--- src/rtl/dhtk_main_control.sv ---
// dhtk_main_control: free-running clock/calendar core.
// A prescaler divides clk down to one tick per second; on each tick a
// ripple-carry cascade advances sec -> min -> hour -> day -> month -> year
// within the same edge, using Gregorian month lengths and leap years.
module dhtk_main_control #(
  parameter int TICKS_PER_SEC = 1,
  parameter int INIT_SEC      = 0,
  parameter int INIT_MIN      = 0,
  parameter int INIT_HOUR     = 0,
  parameter int INIT_DAY      = 1,
  parameter int INIT_MONTH    = 1,
  parameter int INIT_YEAR     = 2000
) (
  input  logic        clk,
  input  logic        rst_p,
  output logic [5:0]  sec,
  output logic [5:0]  min,
  output logic [4:0]  hour,
  output logic [4:0]  day,
  output logic [3:0]  month,
  output logic [11:0] year
);

  localparam int PW = (TICKS_PER_SEC > 1) ? $clog2(TICKS_PER_SEC) : 1;

  logic [PW-1:0] pre_cnt;
  logic          tick;

  logic          leap;
  logic [4:0]    dim;

  logic [5:0]    sec_n;
  logic [5:0]    min_n;
  logic [4:0]    hour_n;
  logic [4:0]    day_n;
  logic [3:0]    month_n;
  logic [11:0]   year_n;

  // With TICKS_PER_SEC=1 the counter stays at 0 and every edge is a tick.
  assign tick = (pre_cnt == PW'(TICKS_PER_SEC - 1));

  // Prescaler: counts 0..TICKS_PER_SEC-1 and restarts on the tick edge.
  always_ff @(posedge clk) begin
    if (rst_p) begin
      pre_cnt <= '0;
    end else if (tick) begin
      pre_cnt <= '0;
    end else begin
      pre_cnt <= pre_cnt + PW'(1);
    end
  end

  // Leap year from the current year; year 0 is divisible by 400 so it is leap.
  always_comb begin
    leap = 1'b0;
    if ((year % 12'd400) == 12'd0) begin
      leap = 1'b1;
    end else if ((year[1:0] == 2'b00) && ((year % 12'd100) != 12'd0)) begin
      leap = 1'b1;
    end
  end

  // Days in the current (pre-increment) month.
  always_comb begin
    dim = 5'd31;
    case (month)
      4'd4, 4'd6, 4'd9, 4'd11: dim = 5'd30;
      4'd2:                    dim = leap ? 5'd29 : 5'd28;
      default:                 dim = 5'd31;
    endcase
  end

  // Ripple-carry cascade: each field wraps and carries only when every
  // lower field wraps on the same tick.
  always_comb begin
    sec_n   = sec;
    min_n   = min;
    hour_n  = hour;
    day_n   = day;
    month_n = month;
    year_n  = year;
    if (tick) begin
      if (sec != 6'd59) begin
        sec_n = sec + 6'd1;
      end else begin
        sec_n = 6'd0;
        if (min != 6'd59) begin
          min_n = min + 6'd1;
        end else begin
          min_n = 6'd0;
          if (hour != 5'd23) begin
            hour_n = hour + 5'd1;
          end else begin
            hour_n = 5'd0;
            if (day != dim) begin
              day_n = day + 5'd1;
            end else begin
              day_n = 5'd1;
              if (month != 4'd12) begin
                month_n = month + 4'd1;
              end else begin
                month_n = 4'd1;
                year_n  = (year == 12'd4095) ? 12'd0 : year + 12'd1;
              end
            end
          end
        end
      end
    end
  end

  // Calendar registers; reset wins over any tick, including a full rollover.
  always_ff @(posedge clk) begin
    if (rst_p) begin
      sec   <= 6'(INIT_SEC);
      min   <= 6'(INIT_MIN);
      hour  <= 5'(INIT_HOUR);
      day   <= 5'(INIT_DAY);
      month <= 4'(INIT_MONTH);
      year  <= 12'(INIT_YEAR);
    end else begin
      sec   <= sec_n;
      min   <= min_n;
      hour  <= hour_n;
      day   <= day_n;
      month <= month_n;
      year  <= year_n;
    end
  end

endmodule

--- config.mk ---
export PLATFORM = asap7
export DESIGN_NAME = dhtk_main_control
export DESIGN_NICKNAME = d
export VERILOG_FILES = /design/src/rtl/dhtk_main_control.sv
export SDC_FILE = /design/constraint.sdc
export NUM_CORES = 1
export LEC_CHECK = 0
export BUFFER_PORTS_ARGS = -buffer_cell BUFx4_ASAP7_75t_R
export CAP_MARGIN = 20
export CORE_MARGIN = 2.5
export CORE_UTILIZATION = 40
export CORNER = BC
export DETAILED_ROUTE_END_ITERATION = 12
export PLACE_DENSITY = 0.71
export SLEW_MARGIN = 20
export SYNTH_ARGS = -nofsm -noshare
export SYNTH_HDL_FRONTEND = slang
export SYNTH_SLANG_ARGS = --single-unit
export TNS_END_PERCENT = 50
--- constraint.sdc ---
# times in ps, capacitances in fF
create_clock -name clk -period 500 [get_ports clk]
set_input_delay 25 -clock clk [delete_from_list [all_inputs] [get_ports clk]]
set_output_delay 25 -clock clk [all_outputs]
set_load 1 [all_outputs]
==> impl_metrics.py <==
metrics = {
    "routing": {
        "route.detailed.wl_per_inst_um": 1.74,
        "wirelength_um": 776,
        "drc": 0,
        "drtIter0Drc": 51,
        "vias": 2981,
        "antenna_left": 0,
        "vias_per_cell": 6.67,
        "dr.pass1.iters": 4,
    },
    "cells_and_area": {
        "layout_common_cells": "INVx1 (41), DFFHQNx1 (39), BUFx4 (39)",
        "fillCellCount": 501,
        "final_common_cell": "INVx1",
        "fin_nets": 376,
        "area_growth_pct": 13.1,
        "diodes": 0,
        "final-seq-area_um2": 11.4,
        "multi_input_area_um2": 25.7,
        "stdcell_count": 447,
        "design_area_um2": 46.2,
        "drive_gt1_share_pct": 38.4,
    },
    "power_and_ir_drop": {
        "p_sw_mw": 0.0498,
        "seq_power_share_pct": 61.3,
        "p_comb_share_pct": 5.1,
        "power.density_mw_per_mm2": 4200,
        "worst_ir_drop_vdd_v": 0.00172,
        "p_int_mw": 0.145,
        "swShare_pct": 25.6,
        "power_frac_clock_pct": 33.6,
        "p_leak_nw": 34.5,
    },
    "clock_network": {
        "cts_tree": "done",
        "cts_setup_buffers": 0,
        "cts.clk_slew.worst_paths_ps": 30,
        "clock_path_buffers": 2,
        "cts-root-buf": "BUFx2",
        "htreeDepth": 2,
        "insertion_delay_ps": 41,
        "cts.sinks": 39,
        "numCtsBuffers": 5,
    },
    "timing": {
        "finalMaxSlewViolations": 0,
        "fin_skew_ps": 3.98,
        "fmax_ghz": 2.26,
        "finalHoldViolations": 0,
        "setup_viol": 0,
        "rsz0062_at_grt": "no",
        "hold_slack_ps": 12.0,
        "post-route-period-util_pct": 88.6,
        "tightest_slew_ps": 137,
        "slew_headroom_pct": 57.3,
        "period_minus_slack_ps": 443,
        "tns_ps": 0,
    },
    "floorplanning": {
        "die-area_um2": 228,
        "die_x_um": 15.1,
        "core_um2": 97.6,
        "fp.dieH_um": 15.1,
        "start_util_pct": 41.9,
        "placementRows": 36,
        "top_level_ports": 40,
    },
    "synthesis": {
        "synth_fp_nets": 342,
        "syn_area_um2": 40.9,
        "ys_seq_elements": 39,
        "synth-async-reset-ratio_pct": 0,
        "synth_area_per_cell_um2": 0.120,
        "synth_flop_cell": "DFFHQNx1",
        "ys_seq_area_share_pct": 27.8,
        "synth_warnings": 1,
        "yosysUniqueCellTypes": 46,
        "synth_cells": 340,
    },
    "setup_path": {
        "crit_path_max_fanout": 16,
        "worst-path-buf-inv": 1,
        "critPathTopFamily": "compound AO/OA/AOI/OAI gates",
        "critPathMaxStageDelay_ps": 59,
        "worst-setup-path-type": "flip-flop to flip-flop",
        "cp.arrival_ps": 475,
        "slowest_stage": "DFFHQNx1",
        "end_kind": "flip-flop",
        "required_ps": 532,
        "start_kind": "flip-flop",
        "crit_chain": "BUFx3 -> OAI21x1 -> OA211x2 -> OA21x2 -> AO21x1 -> AO221x1 -> AND3x2 -> OR4x1 -> AND3x1 -> NAND3x1 -> AO221x1 -> AND4x2 -> OA21x2 -> XNOR2x2 -> AND2x2",
    },
    "global_routing": {
        "gr-total-overflow": 0,
        "grt_pass1_wl_mm": 1.29,
        "grt_pass1_vias": 2698,
        "track_usage_pct": 4.17,
        "grt_max_degree": 26,
    },
    "place": {
        "dpl_cell_area_um2": 45.5,
        "numPortBuffers": 39,
        "gp_congestion": 0.524,
        "dpl.cell_count": 438,
        "post-dp-hpwl_um": 622,
    },
    "run": {
        "max_cap_violations": 0,
    },
    "hold_path": {
        "min_path_type": "primary input to flip-flop",
    },
    "run_status": {
        "status": "completed",
    },
}
-- state kept, by name, summed over array words and instances (netlist names) --
name,cells
month,4
year,12
pre_cnt,1
min,6
sec,6
hour,5
day,5
-- kinds of logic (layout without fill, tap and decap cells) --
kind of cell,count (synthesis),in the layout,share of synthesized area [%]
compound gates,95,95,26.5
xor+xnor,14,14,5.53
buf+inv,61,96,9.20
flops,39,39,27.8
other cells,1,1,0.107
simple gates,130,130,30.9
-- worst paths after layout --
kind	from	to	slack [ps]	cells after the start
max	year[10]	year[0]	57	15
min	rst_p	month[3]	12	3
max reg2reg	year[10]	year[0]	57	15
min reg2reg	day[1]	day[1]	50	2
-- routing by layer --
| layer | GRT usage [%] | part of all wire, % | wire [um] | vias to the layer above |
|---|---|---|---|---|
| M7 | 0 | 0 | 0 | - |
| M6 | 0 | 0 | 0 | 0 |
| M5 | 0.787 | 1.9 | 15 | 0 |
| M4 | 2.11 | 8.8 | 68 | 25 |
| M3 | 8.43 | 50 | 385 | 122 |
| M2 | 8.84 | 39 | 305 | 1600 |
| M1 | - | - | - | 1234 |
-- through the flow --
step	setup slack (ps)	power, mW	utilization, %
2_1_floorplan	98.0	0.131	-
3_3_place_gp	61.1	0.134	46.6
3_5_place_dp	58.8	0.134	46.6
4_1_cts	58.0	0.197	47.4
5_1_grt	44.2	0.201	47.4
6_report	57.1	0.194	47.4
-- worst reg2reg max path: stages, from the launching register on --
cell and delay [ps]:
DFFHQNx1 59, BUFx3 27, OAI21x1 11, OA211x2 32, OA21x2 25, AO21x1 24
AO221x1 37, AND3x2 22, OR4x1 30, AND3x1 15, NAND3x1 15, AO221x1 27
AND4x2 30, OA21x2 37, XNOR2x2 30, AND2x2 14
-- power groups by stage --
stage / combinational (mW) / sequential [mW] / clock, mW
CTS: 0.0102 / 0.119 / 0.0674
floorplan: 0.00760 / 0.124 / 0
detailed placement: 0.00993 / 0.124 / 0
global placement: 0.00989 / 0.124 / 0
global route: 0.0106 / 0.119 / 0.0707
finish: 0.00998 / 0.119 / 0.0654
-- cell type report --
type	instances	share of cell area (%)
inverters	46	4.60
tie cells	1	0.0946
clock buffers	6	1.04
well taps	72	4.54
multi-input cells	239	55.6
repair buffers	42	9.14
flip-flops and latches	39	24.6
clock inverters	2	0.410
-- cells in the mapped netlist, types with 2 or more instances --
cell type,number,area share (%)
BUFx2,6,1.1
DFFHQNx1,39,28
AND4x2,2,0.57
OR4x1,8,2.0
AND3x1,29,6.2
OR3x2,3,0.75
AOI21x1,10,2.9
BUFx4f,2,0.57
NAND3x1,6,2.4
AND4x1,2,0.50
BUFx3,3,0.64
AOI22x1,2,0.71
INVx2,3,0.43
INVx1,41,4.4
AO221x1,3,1.1
OR3x1,8,1.7
OA21x2,18,4.5
BUFx6f,3,1.1
NAND2x1,26,5.6
OR5x1,2,0.57
XNOR2x2,12,4.7
OR3x4,4,1.3
OR4x2,5,1.4
OA31x2,3,1.6
OA211x2,8,2.3
NOR2x1,8,1.7
AO21x1,28,6.0
OR2x2,4,0.86
AND2x2,19,4.1
AO21x2,3,0.75
OAI21x1,15,4.3
-- what timing repair did --
item	CTS	global route
gates resized for setup	0	0
hold buffers	1	0
endpoints found under the hold margin	2	0
(Power assumes the default switching activity.)
